===== src/rtl/sfsm_act_if.sv =====
// Channel bus for sfsm_act: enable, shared mode, per-channel bitstreams in/out.
// Saturation flags appear only when SFSM_ACT_SAT_EN is defined.
interface sfsm_act_if #(
  parameter int N = 4
) ();
  logic         en;
  logic         mode;
  logic [N-1:0] x;
  logic [N-1:0] y;
`ifdef SFSM_ACT_SAT_EN
  logic [N-1:0] sat_hi;
  logic [N-1:0] sat_lo;

  modport master (output en, mode, x, input  y, sat_hi, sat_lo);
  modport slave  (input  en, mode, x, output y, sat_hi, sat_lo);
`else
  modport master (output en, mode, x, input  y);
  modport slave  (input  en, mode, x, output y);
`endif
endinterface


===== src/rtl/sfsm_act.sv =====
// Stochastic FSM activation: N independent saturating counters with tanh/exp decode.
// Optional macro SFSM_ACT_SAT_EN adds registered sat_hi/sat_lo flags per channel.
module sfsm_act_lane #(
  parameter int S    = 32,
  parameter int LGS  = 5,
  parameter int G    = 2,
  parameter int INIT = S/2
) (
  input  logic clk,
  input  logic rst,
  input  logic en,
  input  logic mode,
  input  logic x,
`ifdef SFSM_ACT_SAT_EN
  output logic sat_hi,
  output logic sat_lo,
`endif
  output logic y
);
  localparam logic [LGS-1:0] ST_MAX  = LGS'(S-1);
  localparam logic [LGS-1:0] ST_MID  = LGS'(S/2);
  localparam logic [LGS-1:0] ST_EXP  = LGS'(S-G);
  localparam logic [LGS-1:0] ST_INIT = LGS'(INIT);

  logic [LGS-1:0] st, st_nxt;
  logic           y_nxt;

  always_comb begin
    st_nxt = st;
    if (x && st != ST_MAX)       st_nxt = st + 1'b1;
    else if (!x && st != '0)     st_nxt = st - 1'b1;
    // decode looks at the value being written, so y lags x by exactly one edge
    y_nxt = mode ? (st_nxt < ST_EXP) : (st_nxt >= ST_MID);
  end

  always_ff @(posedge clk) begin
    if (!rst) begin
      st <= ST_INIT;
      y  <= 1'b0;
    end else if (en) begin
      st <= st_nxt;
      y  <= y_nxt;
    end
  end

`ifdef SFSM_ACT_SAT_EN
  always_ff @(posedge clk) begin
    if (!rst) begin
      sat_hi <= 1'b0;
      sat_lo <= 1'b0;
    end else if (en) begin
      sat_hi <= (st_nxt == ST_MAX);
      sat_lo <= (st_nxt == '0);
    end
  end
`endif
endmodule

module sfsm_act #(
  parameter int N    = 4,
  parameter int S    = 32,
  parameter int LGS  = 5,
  parameter int G    = 2,
  parameter int INIT = S/2
) (
  input  logic         clk,
  input  logic         rst,
  sfsm_act_if.slave    bus
);
  logic [N-1:0] y;
`ifdef SFSM_ACT_SAT_EN
  logic [N-1:0] sat_hi, sat_lo;
  assign bus.sat_hi = sat_hi;
  assign bus.sat_lo = sat_lo;
`endif
  assign bus.y = y;

  for (genvar i = 0; i < N; i++) begin : g_lane
    sfsm_act_lane #(.S(S), .LGS(LGS), .G(G), .INIT(INIT)) u_lane (
      .clk    (clk),
      .rst    (rst),
      .en     (bus.en),
      .mode   (bus.mode),
      .x      (bus.x[i]),
`ifdef SFSM_ACT_SAT_EN
      .sat_hi (sat_hi[i]),
      .sat_lo (sat_lo[i]),
`endif
      .y      (y[i])
    );
  end
endmodule


===== src/flat_wrapper.sv =====
// flat-port wrapper written by rule: the top's interface ports become plain ports
module sfsm_act_flat 
#(
  parameter int N    = 4,
  parameter int S    = 32,
  parameter int LGS  = 5,
  parameter int G    = 2,
  parameter int INIT = S/2
)
  (clk, rst, bus_en, bus_mode, bus_x, bus_y);
  sfsm_act_if #(.N(N)) bus_i ();
  input  logic clk;
  input  logic rst;
  input wire logic [$bits(bus_i.en)-1:0] bus_en;
  input wire logic [$bits(bus_i.mode)-1:0] bus_mode;
  input wire logic [$bits(bus_i.x)-1:0] bus_x;
  output wire logic [$bits(bus_i.y)-1:0] bus_y;
  assign bus_i.en = bus_en;
  assign bus_i.mode = bus_mode;
  assign bus_i.x = bus_x;
  assign bus_y = bus_i.y;
  sfsm_act #(.N(N), .S(S), .LGS(LGS), .G(G), .INIT(INIT)) u_core (.clk(clk), .rst(rst), .bus(bus_i));
endmodule

===== config.mk =====
export PLATFORM = ihp-sg13g2
export DESIGN_NAME = sfsm_act_flat
export DESIGN_NICKNAME = d
export VERILOG_FILES = /design/src/rtl/sfsm_act_if.sv /design/src/rtl/sfsm_act.sv /design/src/flat_wrapper.sv
export SDC_FILE = /design/constraint.sdc
export NUM_CORES = 1
export LEC_CHECK = 0
export ABC_AREA = 0
export BUFFER_PORTS_ARGS = -buffer_cell sg13g2_buf_2
export CORE_ASPECT_RATIO = 0.8
export CORE_UTILIZATION = 27
export CTS_BUF_LIST = sg13g2_buf_4 sg13g2_buf_8
export DETAILED_ROUTE_END_ITERATION = 10
export PLACE_DENSITY = 0.51
export SYNTH_ARGS = -nofsm -noshare
export SYNTH_HDL_FRONTEND = slang
export SYNTH_SLANG_ARGS = --single-unit

===== constraint.sdc =====
create_clock -name clk -period 1.4 [get_ports clk]
set_clock_uncertainty 0.15 [all_clocks]
set_input_delay 0.21 -clock clk [delete_from_list [all_inputs] [get_ports clk]]
set_output_delay 0.21 -clock clk [all_outputs]
set_load 0.005 [all_outputs]

Word-level counts from Yosys, hierarchy flattened
Index checks and enable logic that the tools add are counted.
{ "word_totals": {"regBits": 24, "in_bits": 8, "wordCells": 56} }
{ "classes": {"addsub": 8, "order_cmp": 8, "n_eq_ne": 4, "muxes": 12, "reduce_logical": 16} }
{ "ops": {"columns": ["operator", "n"], "rows": [
  ["$mux W5", 8],
  ["$add A5 B1 Y5 const B", 4],
  ["$ge A5 B5 Y1 const B", 4],
  ["$lt A5 B5 Y1 const B", 4],
  ["$ne A5 B5 Y1 const B", 4],
  ["$reduce_bool A5 Y1", 4],
  ["$sub A5 B1 Y5 const B", 4],
  ["$logic_and A1 B1 Y1", 8],
  ["$logic_not A1 Y1", 4],
  ["$mux W1", 4]
]} }

Logic depth before layout (Yosys ltp)
Gate-level depths: netlist of run 1.
{ "depth": {"depth_word": 6, "depth_mapped": 7, "depth_no_buf": 5} }

Modules after synthesis
From an unflattened synthesis of run 1, not the netlist that was laid out.
{ "unflattened": {"hier_cells": 260, "hier_area_um2": 3730.1} }
{ "by_module_without_submodules": {"columns": ["module", "n_inst", "cells_per_inst", "area_each_um2", "seq_area_each_um2"], "rows": [
  ["sfsm_act_lane", 4, 65, 932.5, 293.9]
]} }

Worst setup path before layout of run 1
No wires, ideal clock.
{ "synth_timing": {"path_type": "reg-to-reg", "startpoint": "reg u_core.g_lane[0].u_lane.st[1]", "endpoint": "reg u_core.g_lane[0].u_lane.y", "setup_time_ps": 124, "t_arrival_ps": 862, "required_time_ps": 1126, "slack_ps": 264, "stages_incl_launch_ff": 7, "cell_sequence": "dfrbpq_1 -> buf_8 -> nand4_1 -> a21o_1 -> a221oi_1 -> and4_1 -> nor3_1"} }
{ "synth_via": {"elab_chain_len": 6, "word_cells_on_any_way": 11} }
{ "synth_lines": {"columns": ["element", "line_no", "rtl"], "rows": [
  ["start: declaration", "sfsm_act.sv:25", "logic [LGS-1:0] st, st_nxt;"],
  ["start signal: assignment", "sfsm_act.sv:41", "st <= st_nxt;"],
  ["branches (longest 3 deep; another with $sub A5 B1 Y5)", null, null],
  ["$mux W5 *", "sfsm_act.sv:30", "if (x && st != ST_MAX) st_nxt = st + 1'b1;"],
  ["$ge A5 B5 Y1 / $lt A5 B5 Y1 (equally long branches)", "sfsm_act.sv:33", "y_nxt = mode ? (st_nxt < ST_EXP) : (st_nxt >= ST_MID);"],
  ["$mux W1 *", "sfsm_act.sv:33", null],
  ["end signal: assignment", "sfsm_act.sv:42", "y <= y_nxt;"],
  ["end: declaration", "sfsm_act.sv:18", "output logic y"]
]} }
Mark *: on every way between the ends.
A chain may end at the register's enable or synchronous reset.

Worst setup path in the final report of run 1
{ "layout_timing": {"startpoint": "reg u_core.g_lane[0].u_lane.st[0]", "endpoint": "reg u_core.g_lane[0].u_lane.y"} }
The elaborated chain is that of the path after synthesis.

==> results of run 1 <==
==> state kept, by name, summed over array words and instances, names as in the netlist <==
signal and count:
u_core.g_lane.u_lane.st 20, u_core.g_lane.u_lane.y 4
==> layout make-up <==
type,instances,share of cell area (%)
clock buffer,5,1.77
inverter,16,2.17
multi-input combinational,216,53.7
sequential,24,28.7
tie,24,4.24
timing repair buffer,49,9.41
==> metrics by stage <==
stage          setup slack (ns)  power (mW)  cells
5_1_grt                 0.00333        1.86    334
6_report                 0.0926        1.76    334
2_1_floorplan             0.264        1.40    308
3_5_place_dp              0.138        1.47    329
3_3_place_gp              0.151        1.48    329
4_1_cts                   0.137        1.77    334
==> logic make-up (layout without fill, tap and decap cells) <==
| logic type | count (synthesis) | count (layout) | share of synthesized area, % |
|---|---|---|---|
| AO/OA/AOI/OAI | 73 | 73 | 20.2 |
| XOR/XNOR | 2 | 2 | 0.760 |
| buffers and inverters | 44 | 70 | 11.3 |
| flip-flops | 24 | 24 | 30.8 |
| multiplexers | 7 | 7 | 3.37 |
| other | 1 | 24 | 0.190 |
| AND/OR/NAND/NOR | 134 | 134 | 33.4 |
==> worst max-delay path: cells and delay by family (launching register included) <==
kind,cells,cell delay [ns]
AOI/OAI and AO/OA,1,0.21
buffers and inverters,2,0.21
muxes,1,0.12
DFF,1,0.27
and+or+nand+nor,2,0.23
==> layout by cell type (no fill, tap or decap), drive strengths merged <==
cell	n
a21o	11
a21oi	21
a221oi	11
a22oi	6
and2	6
and3	8
and4	3
buf	54
dfrbpq	24
inv	16
mux2	7
nand2	26
nand2b	10
nand3	14
nand3b	4
nand4	8
nor2	22
nor2b	4
nor3	8
nor4	8
o21ai	24
or2	9
or4	4
tiehi	24
xnor2	1
xor2	1
==> power groups by stage <==
stage                     clock network, mW  logic [mW]  registers, mW
after global placement                    0       0.413           1.06
after detailed placement                  0       0.410           1.06
after CTS                             0.309       0.412           1.05
after floorplan                           0       0.374           1.03
final                                 0.294       0.415           1.05
after global routing                  0.333       0.469           1.06
==> worst max-delay path by stage <==
stage                                  startpoint                         to  slack, ns  depth (start not counted)
finish              u_core.g_lane[0].u_lane.st[0]  u_core.g_lane[0].u_lane.y       0.09                          6
global route        u_core.g_lane[3].u_lane.st[2]  u_core.g_lane[3].u_lane.y      0.003                          6
CTS                 u_core.g_lane[0].u_lane.st[0]  u_core.g_lane[0].u_lane.y       0.14                          6
detailed placement                       bus_x[0]  u_core.g_lane[0].u_lane.y       0.14                          6
global placement                         bus_x[3]  u_core.g_lane[3].u_lane.y       0.15                          7
floorplan           u_core.g_lane[0].u_lane.st[1]  u_core.g_lane[0].u_lane.y       0.26                          6
==> routing by layer <==
| metal | global-route usage, % | vias up |
|---|---|---|
| Metal5 | 0 | - |
| Metal4 | 0 | 0 |
| Metal3 | 7.00 | 35 |
| Metal2 | 9.93 | 949 |
| Metal1 | - | 1103 |
==> flow_metrics.tcl, run 1 <==
set metrics [dict create \
    result_of_the_run "complete, no violations" \
    worst-slew-pin-transition_ns 0.216 \
    final-max-slew-violation-count 0 \
    cpPeakStageDelay_ns 0.27 \
    critical_path.reg2reg.startpoint "u_core.g_lane[0].u_lane.st[0]" \
    h-tree-depth 2 \
    timing.hold.worst.class "in -> reg" \
    route.detailed.wl_per_inst_um 21.2 \
    pin_count_of_the_biggest_net_entering_global_routing 9 \
    timing_hold_violations_final 0 \
    detailroute.wirelength.metal4_um 105 \
    final_nets 344 \
    power.share.sequential_pct 59.8 \
    grt_first_pass_wirelength_um 11600 \
    max-cap-violations 0 \
    route.antenna.remaining_nets 0 \
    post_cts_setup_buffers 0 \
    routedLengthmetal2_um 3640 \
    synth_cells 285 \
    ys_ff_latch 24 \
    syn_area_per_cell_um2 13.4 \
    die_area_mm2 0.0237 \
    worstReg2RegEnd "u_core.g_lane[0].u_lane.y" \
    clock_power_share_pct 16.7 \
    std_cell_rows 27 \
    cp.required_ns 1.33 \
    reg2reg_slack_ns 0.09 \
    slowest_stage "sg13g2_dfrbpq_1" \
    layout_worst_path_cycle_share_pct 93.4 \
    tns_ns 0 \
    design.portCount 12 \
    relSlewSlack_pct 91.4 \
    finalWeightedCongestion 0.446 \
    intPower_mw 1.31 \
    worst_setup_hold_path_clk_slew_ns 0.05 \
    ys_warn_count 1 \
    yosysTopAreaCell "sg13g2_dfrbpq_1" \
    gr-total-overflow 0 \
    vias 2087 \
    multiInputGateArea_mm2 0.00221 \
    switching_share_pct 25.5 \
    design_area_mm2 0.00411 \
    final_critical_period_ns 1.31 \
    cts_hold_buf 0 \
    clock_tree.buffer_depth 2 \
    unrepaired_setup_endpoints_after_global_routing "false" \
    die_h_um 141 \
    fanout_violations 0 \
    cts.root.buffer_cell "sg13g2_buf_4" \
    grt_pass1_vias 2043 \
    vdd_drop_max_uv 6780 \
    timing.hold.worst_path_depth 2 \
    tritoncts "done" \
    synthDominantCellAreaShare_pct 30.8 \
    remaining_drc_errors 0 \
    synth_cell_types 33 \
    worstSetupEndpointType "flop" \
    critical_path.startpoint_type "flop" \
    clk-insertion-delay-late_ns 0.20 \
    finalSetupViolations 0 \
    critPathMaxFanout 8 \
    post_detailed_route_via_to_cell_ratio 6.25 \
    core_area_mm2 0.0135 \
    drt_iter0_markers 75 \
    antenna_violations_before_repair 0 \
    final_layout_size_suffix_gt1_share_pct 8.68 \
    layout.area.seq_mm2 0.00118 \
    worst-endpoint-arrival_ns 1.24 \
    utilization_pct 30.4 \
    switching_power_mw 0.449 \
    comb_power_share_pct 23.5 \
    synthesis.area_mm2 0.00382 \
    max_freq_mhz 765 \
    wl_metal3_um 3350 \
    synth.area.top_cells "sg13g2_dfrbpq_1 (31%), sg13g2_o21ai_1 (5.7%), sg13g2_a21oi_1 (5.0%), sg13g2_nand2_1 (4.9%), sg13g2_a221oi_1 (4.2%)" \
    synth_most_common_cell "sg13g2_nand2_1" \
    n_tap_cell 0 \
    detailed_place_hpwl_um 5480 \
    detail_route.wirelength_um 7090 \
    starting_density_of_the_core_pct 28.2 \
    die_w_um 168 \
    antennaDiodeCount 0 \
    top_routing_layer_in_use "Metal4" \
    reg2regPathDepth 6 \
    synth_seq_area_share_pct 30.8 \
    grtUsageTotal_pct 4.15 \
    min_to "u_core.g_lane[2].u_lane.st[4]" \
    hp-start "rst" \
    list_of_cells_traversed_by_the_critical_path "buf_2 -> inv_1 -> mux2_1 -> a221oi_1 -> and4_1 -> nor3_1" \
    placed_cell_area_mm2 0.00403 \
    tritoncts.num_buffers 5 \
    layout.filler_cells 945 \
    drtPass1Iterations 4 \
    worst_hold_slack_ns 0.0586 \
    synth_top_cells_by_count "sg13g2_nand2_1 (26), sg13g2_dfrbpq_1 (24), sg13g2_o21ai_1 (24)" \
    cts_num_sinks 24 \
    io_buffer_count 11 \
    ys_dominant_reg_cell "sg13g2_dfrbpq_1" \
    worst-setup-path-type "reg -> reg" \
    power_per_cell_area_mw_per_mm2 429 \
    post_cts.resized_instances 0 \
    p_leak_nw 595 \
    layout-area-overhead-vs-synth_pct 7.51 \
]
No activity file was read; power rests on OpenSTA's default activity.
==> run 2, diff against run 1 <==
CORE_ASPECT_RATIO = default   (was 0.8)
clock period = 1.55 ns   (was 1.4 ns; I/O delays follow)
==> flow_metrics.tcl, run 2 (synthesis results as in run 1) <==
set metrics [dict create \
    detailed_place_hpwl_um 5410 \
    timing_hold_violations_final 0 \
    power_per_cell_area_mw_per_mm2 389 \
    antennaDiodeCount 0 \
    timing.hold.worst.class "in -> reg" \
    grt_first_pass_wirelength_um 12000 \
    starting_density_of_the_core_pct 27.5 \
    largest_register_by_flop_count "u_core.g_lane.u_lane.st" \
    final_nets 338 \
    design.portCount 12 \
    worstSetupEndpointType "flop" \
    layout-area-overhead-vs-synth_pct 6.27 \
    max_reg_flops 20 \
    critical_path.reg2reg.startpoint "u_core.g_lane[1].u_lane.st[0]" \
    grt_pass1_vias 2083 \
    relSlewSlack_pct 90.0 \
    fanout_violations 0 \
    max_freq_mhz 767 \
    finalWeightedCongestion 0.449 \
    die_h_um 154 \
    timing.critical_path.from "u_core.g_lane[1].u_lane.st[0]" \
    n_tap_cell 0 \
    critPathMaxFanout 7 \
    layout_setup_ws_ns 0.246 \
    antenna_violations_before_repair 0 \
    gr-total-overflow 0 \
    worst-setup-path-type "reg -> reg" \
    clk-insertion-delay-late_ns 0.19 \
    die_w_um 154 \
    tritoncts "done" \
    utilization_pct 29.2 \
    worst-endpoint-arrival_ns 1.21 \
    grtUsageTotal_pct 4.16 \
    mostFrequentLayoutCell "sg13g2_buf_1" \
    worst_setup_slack_post_dpl_ns 0.255 \
    leading_cell_types_in_the_layout_fill_and_taps_excluded "sg13g2_buf_1 (30), sg13g2_nand2_1 (26), sg13g2_o21ai_1 (24), sg13g2_dfrbpq_1 (24), sg13g2_tiehi (24)" \
    final_critical_period_ns 1.30 \
    h-tree-depth 2 \
    reg2reg_slack_ns 0.25 \
    tritoncts.num_buffers 5 \
    route.detailed.wl_per_inst_um 21.3 \
    worstReg2RegEnd "u_core.g_lane[1].u_lane.y" \
    vdd_drop_max_uv 3500 \
    max-cap-violations 0 \
    std_cell_rows 31 \
    layout_worst_path_cycle_share_pct 84.1 \
    finalSetupViolations 0 \
    final-max-slew-violation-count 0 \
    clock_tree.buffer_depth 2 \
    critical_path.startpoint_type "flop" \
    cp.required_ns 1.45 \
    reg2regPathDepth 6 \
    post_cts.resized_instances 0 \
    route.antenna.remaining_nets 0 \
    worst_setup_hold_path_clk_slew_ns 0.05 \
    cts_num_sinks 24 \
    result_of_the_run "complete, no violations" \
    largest_registers "u_core.g_lane.u_lane.st (20), u_core.g_lane.u_lane.y (4)" \
    vias 2019 \
    layout.filler_cells 972 \
    remaining_drc_errors 0 \
    detail_route.wirelength_um 6990 \
    drt_iter0_markers 125 \
    core_area_mm2 0.0139 \
    post_cts_setup_buffers 0 \
    drtPass1Iterations 4 \
    unrepaired_setup_endpoints_after_global_routing "false" \
    die_area_mm2 0.0237 \
    p_leak_nw 622 \
    io_buffer_count 11 \
    cts_hold_buf 0 \
    post_detailed_route_via_to_cell_ratio 6.16 \
    worst-slew-pin-transition_ns 0.250 \
    crit_end "u_core.g_lane[1].u_lane.y" \
    cts.root.buffer_cell "sg13g2_buf_4" \
    pin_count_of_the_biggest_net_entering_global_routing 9 \
    tns_ns 0 \
    final_layout_size_suffix_gt1_share_pct 7.32 \
]
[run 2: changes by cell type in the layout (fill, tap and decap cells not counted), sizes merged]
cell	delta
buf	-6
[run 2: worst min path at each step]
| stage | start | endpoint | slack, ns | cells past startpoint |
|---|---|---|---|---|
| global route | rst | u_core.g_lane[2].u_lane.st[4] | 0.08 | 2 |
| floorplan | u_core.g_lane[1].u_lane.y | u_core.g_lane[1].u_lane.y | 0.15 | 2 |
| CTS | rst | u_core.g_lane[3].u_lane.st[4] | 0.08 | 2 |
| detailed placement | u_core.g_lane[1].u_lane.y | u_core.g_lane[1].u_lane.y | 0.17 | 2 |
| finish | rst | u_core.g_lane[3].u_lane.st[4] | 0.09 | 2 |
| global placement | u_core.g_lane[1].u_lane.y | u_core.g_lane[1].u_lane.y | 0.18 | 2 |
[run 2: layout make-up]
cell class / instances / area (um2) / area share, %
clock buffer: 5 / 72.6 / 1.79
inverter: 16 / 88.9 / 2.19
multi-input combinational: 216 / 2210 / 54.4
sequential: 24 / 1180 / 29.0
tie: 24 / 174 / 4.29
timing repair buffer: 43 / 341 / 8.40
[run 2: metrics by stage]
step,hold WS [ns],instance area (um2),cells,total power [mW]
after floorplan,0.146,3990,308,1.27
after global placement,0.181,3990,323,1.32
after detailed placement,0.169,3990,323,1.33
after CTS,0.0838,4060,328,1.59
after global routing,0.0825,4060,328,1.67
final,0.0878,4060,328,1.58
[run 2: routing by layer]
metal,part of all wire (%),global-route usage [%],wire length (um),up-vias
Metal5,0,0,0,-
Metal4,1.0,0,72,0
Metal3,42,6.21,2910,24
Metal2,57,11.0,4000,904
Metal1,-,-,-,1091
[run 2: critical path, stage by stage (launching register included)]
cell             delay (ns)
sg13g2_dfrbpq_1        0.23
sg13g2_buf_1           0.16
sg13g2_inv_2           0.10
sg13g2_nor2_1          0.08
sg13g2_a22oi_1         0.11
sg13g2_a221oi_1        0.22
sg13g2_a221oi_1        0.11
[run 2: where the power goes]
group	internal [mW]	switching, mW
clock	0.119	0.139
combinational	0.165	0.203
sequential	0.897	0.0546
==> run 3, diff against run 2 <==
ABC_AREA = 1   (was 0)
PLACE_DENSITY = 0.52   (was 0.51)
clock period = 1.2 ns   (was 1.55 ns; I/O delays follow)
==> flow_metrics.tcl, run 3 <==
set metrics [dict create \
    largest_registers "u_core.g_lane.u_lane.st (20), u_core.g_lane.u_lane.y (4)" \
    relSlewSlack_pct 91.9 \
    violations_in_the_final_reports "setup timing" \
    timing.critical_path.from "u_core.g_lane[1].u_lane.st[2]" \
    placed_cell_area_mm2 0.00376 \
    drt_iter0_markers 56 \
    post_detailed_route_via_to_cell_ratio 5.14 \
    clk-insertion-delay-late_ns 0.20 \
    detailed_place_hpwl_um 4570 \
    antenna_violations_before_repair 0 \
    synth_cell_types 26 \
    final_critical_period_ns 1.22 \
    synth_most_common_cell "sg13g2_nand2_1" \
    route.antenna.remaining_nets 0 \
    synthesis.area_mm2 0.00326 \
    layout.filler_cells 814 \
    gr-total-overflow 0 \
    grt_first_pass_wirelength_um 9700 \
    result_of_the_run "finished with violations" \
    cts_num_sinks 24 \
    clock_tree.buffer_depth 2 \
    worst-slew-pin-transition_ns 0.203 \
    cts.root.buffer_cell "sg13g2_buf_4" \
    ys_ff_latch 24 \
    mostFrequentLayoutCell "sg13g2_buf_1" \
    worst-endpoint-arrival_ns 1.14 \
    synth_cells 265 \
    tritoncts "done" \
    p_leak_nw 475 \
    finalSetupViolations 2 \
    leading_cell_types_in_the_layout_fill_and_taps_excluded "sg13g2_buf_1 (51), sg13g2_nand2_1 (46), sg13g2_nand2_2 (28)" \
    synthDominantCellAreaShare_pct 36.0 \
    finalWeightedCongestion 0.454 \
    cp.required_ns 1.12 \
    largest_register_by_flop_count "u_core.g_lane.u_lane.st" \
    io_buffer_count 11 \
    placed_cells 333 \
    final_cells 349 \
    timing.hold.worst.class "in -> reg" \
    layout-area-overhead-vs-synth_pct 24.5 \
    critical_path.reg2reg.startpoint "u_core.g_lane[1].u_lane.st[2]" \
    worstSetupEndpointType "flop" \
    tritoncts.num_buffers 5 \
    vdd_drop_max_uv 4890 \
    detail_route.wirelength_um 5980 \
    vias 1795 \
    synth_top_cells_by_count "sg13g2_nand2_1 (62), sg13g2_a21oi_1 (31), sg13g2_inv_1 (28)" \
    yosysTopAreaCell "sg13g2_dfrbpq_1" \
    die_w_um 145 \
    pin_count_of_the_biggest_net_entering_global_routing 9 \
    power_per_cell_area_mw_per_mm2 476 \
    critPathMaxFanout 4 \
    critical_path.startpoint_type "flop" \
    route.detailed.wl_per_inst_um 17.1 \
    worst_setup_hold_path_clk_slew_ns 0.05 \
    core_area_mm2 0.0116 \
    design_area_mm2 0.00406 \
    antennaDiodeCount 0 \
    grtUsageTotal_pct 3.94 \
    worst-setup-path-type "reg -> reg" \
    layout_setup_ws_ns -0.0210 \
    starting_density_of_the_core_pct 28.2 \
    synth_seq_area_share_pct 36.0 \
    ys_warn_count 1 \
    max-cap-violations 0 \
    cts_hold_buf 0 \
    final-max-slew-violation-count 0 \
    drtPass1Iterations 4 \
    n_tap_cell 0 \
    die_h_um 145 \
    h-tree-depth 2 \
    remaining_drc_errors 0 \
    max_reg_flops 20 \
    fanout_violations 0 \
    syn_area_per_cell_um2 12.3 \
    layout_worst_path_cycle_share_pct 102 \
    timing_hold_violations_final 0 \
    std_cell_rows 28 \
    die_area_mm2 0.0210 \
    synth.area.top_cells "sg13g2_dfrbpq_1 (36%), sg13g2_nand2_1 (14%), sg13g2_a21oi_1 (8.6%), sg13g2_o21ai_1 (6.4%), sg13g2_nand3_1 (5.8%)" \
    ys_dominant_reg_cell "sg13g2_dfrbpq_1" \
    design.portCount 12 \
    unrepaired_setup_endpoints_after_global_routing "true" \
    hp-start "rst" \
    final_nets 359 \
    max_freq_mhz 819 \
    grt_pass1_vias 1781 \
    final_layout_size_suffix_gt1_share_pct 27.2 \
]
## run 3: timing repair
action	in CTS	in global routing
cloned	0	0
pin swaps	4	24
endpoints found under the setup margin	3	14
gates resized for setup	9	33
endpoints found under the hold margin	0	0
setup buffers	1	10
## run 3: path summary, 6_finish.rpt
kind         slack, ns  cells past startpoint                             to
max              -0.02                     10      u_core.g_lane[1].u_lane.y
min reg2reg       0.16                      2      u_core.g_lane[3].u_lane.y
min               0.06                      3  u_core.g_lane[2].u_lane.st[0]
max reg2reg      -0.02                     10      u_core.g_lane[1].u_lane.y
## run 3: routing by layer
layer | track usage [%] | vias to the layer above | wire length (um)
Metal1 | - | 1024 | -
Metal2 | 9.49 | 760 | 3310
Metal3 | 6.59 | 11 | 2610
Metal4 | 0 | 0 | 51
Metal5 | 0 | - | 0
## run 3: critical path: stages (launching register included)
cell and delay [ns]:
sg13g2_dfrbpq_2 0.20, sg13g2_buf_1 0.07, sg13g2_inv_1 0.04, sg13g2_nor3_2 0.13, sg13g2_a21oi_1 0.09, sg13g2_nor2_1 0.08
sg13g2_buf_1 0.08, sg13g2_nand2_1 0.06, sg13g2_o21ai_1 0.05, sg13g2_nand2_1 0.07, sg13g2_a21oi_1 0.06
## run 3: stage by stage
stage	worst slack [ns]	TNS [ns]	util (%)	hold slack (ns)	power (mW)
after floorplan	0.0650	0	-	0.117	1.44
after global placement	-0.0279	-0.0428	32.5	0.148	1.56
after detailed placement	-0.0163	-0.0236	32.5	0.147	1.56
after CTS	0.00126	0	33.4	0.0520	1.92
after global routing	-0.107	-0.772	35.1	0.0559	2.05
final	-0.0210	-0.0405	35.1	0.0574	1.94
## run 3: where the power goes
group,total [mW],switching (mW),internal (mW)
Sequential,1.19,0.0384,1.15
Clock,0.343,0.188,0.154
Combinational,0.403,0.240,0.163
Total,1.94,0.467,1.47
## run 3: cells by family after synthesis
logic type	synth area share (%)
AND/OR/NAND/NOR	37.0
other	0.222
buffers and inverters	8.34
flip-flops	36.0
AO/OA/AOI/OAI	17.5
XOR/XNOR	0.889
## run 3: cell type report
cell class	count	area, um2	share of cell area [%]
Tie cell	24	174	4.29
Inverter	31	181	4.46
Timing Repair Buffer	67	515	12.7
Multi-Input combinational cell	198	1930	47.4
Clock buffer	5	72.6	1.79
Sequential cell	24	1190	29.4
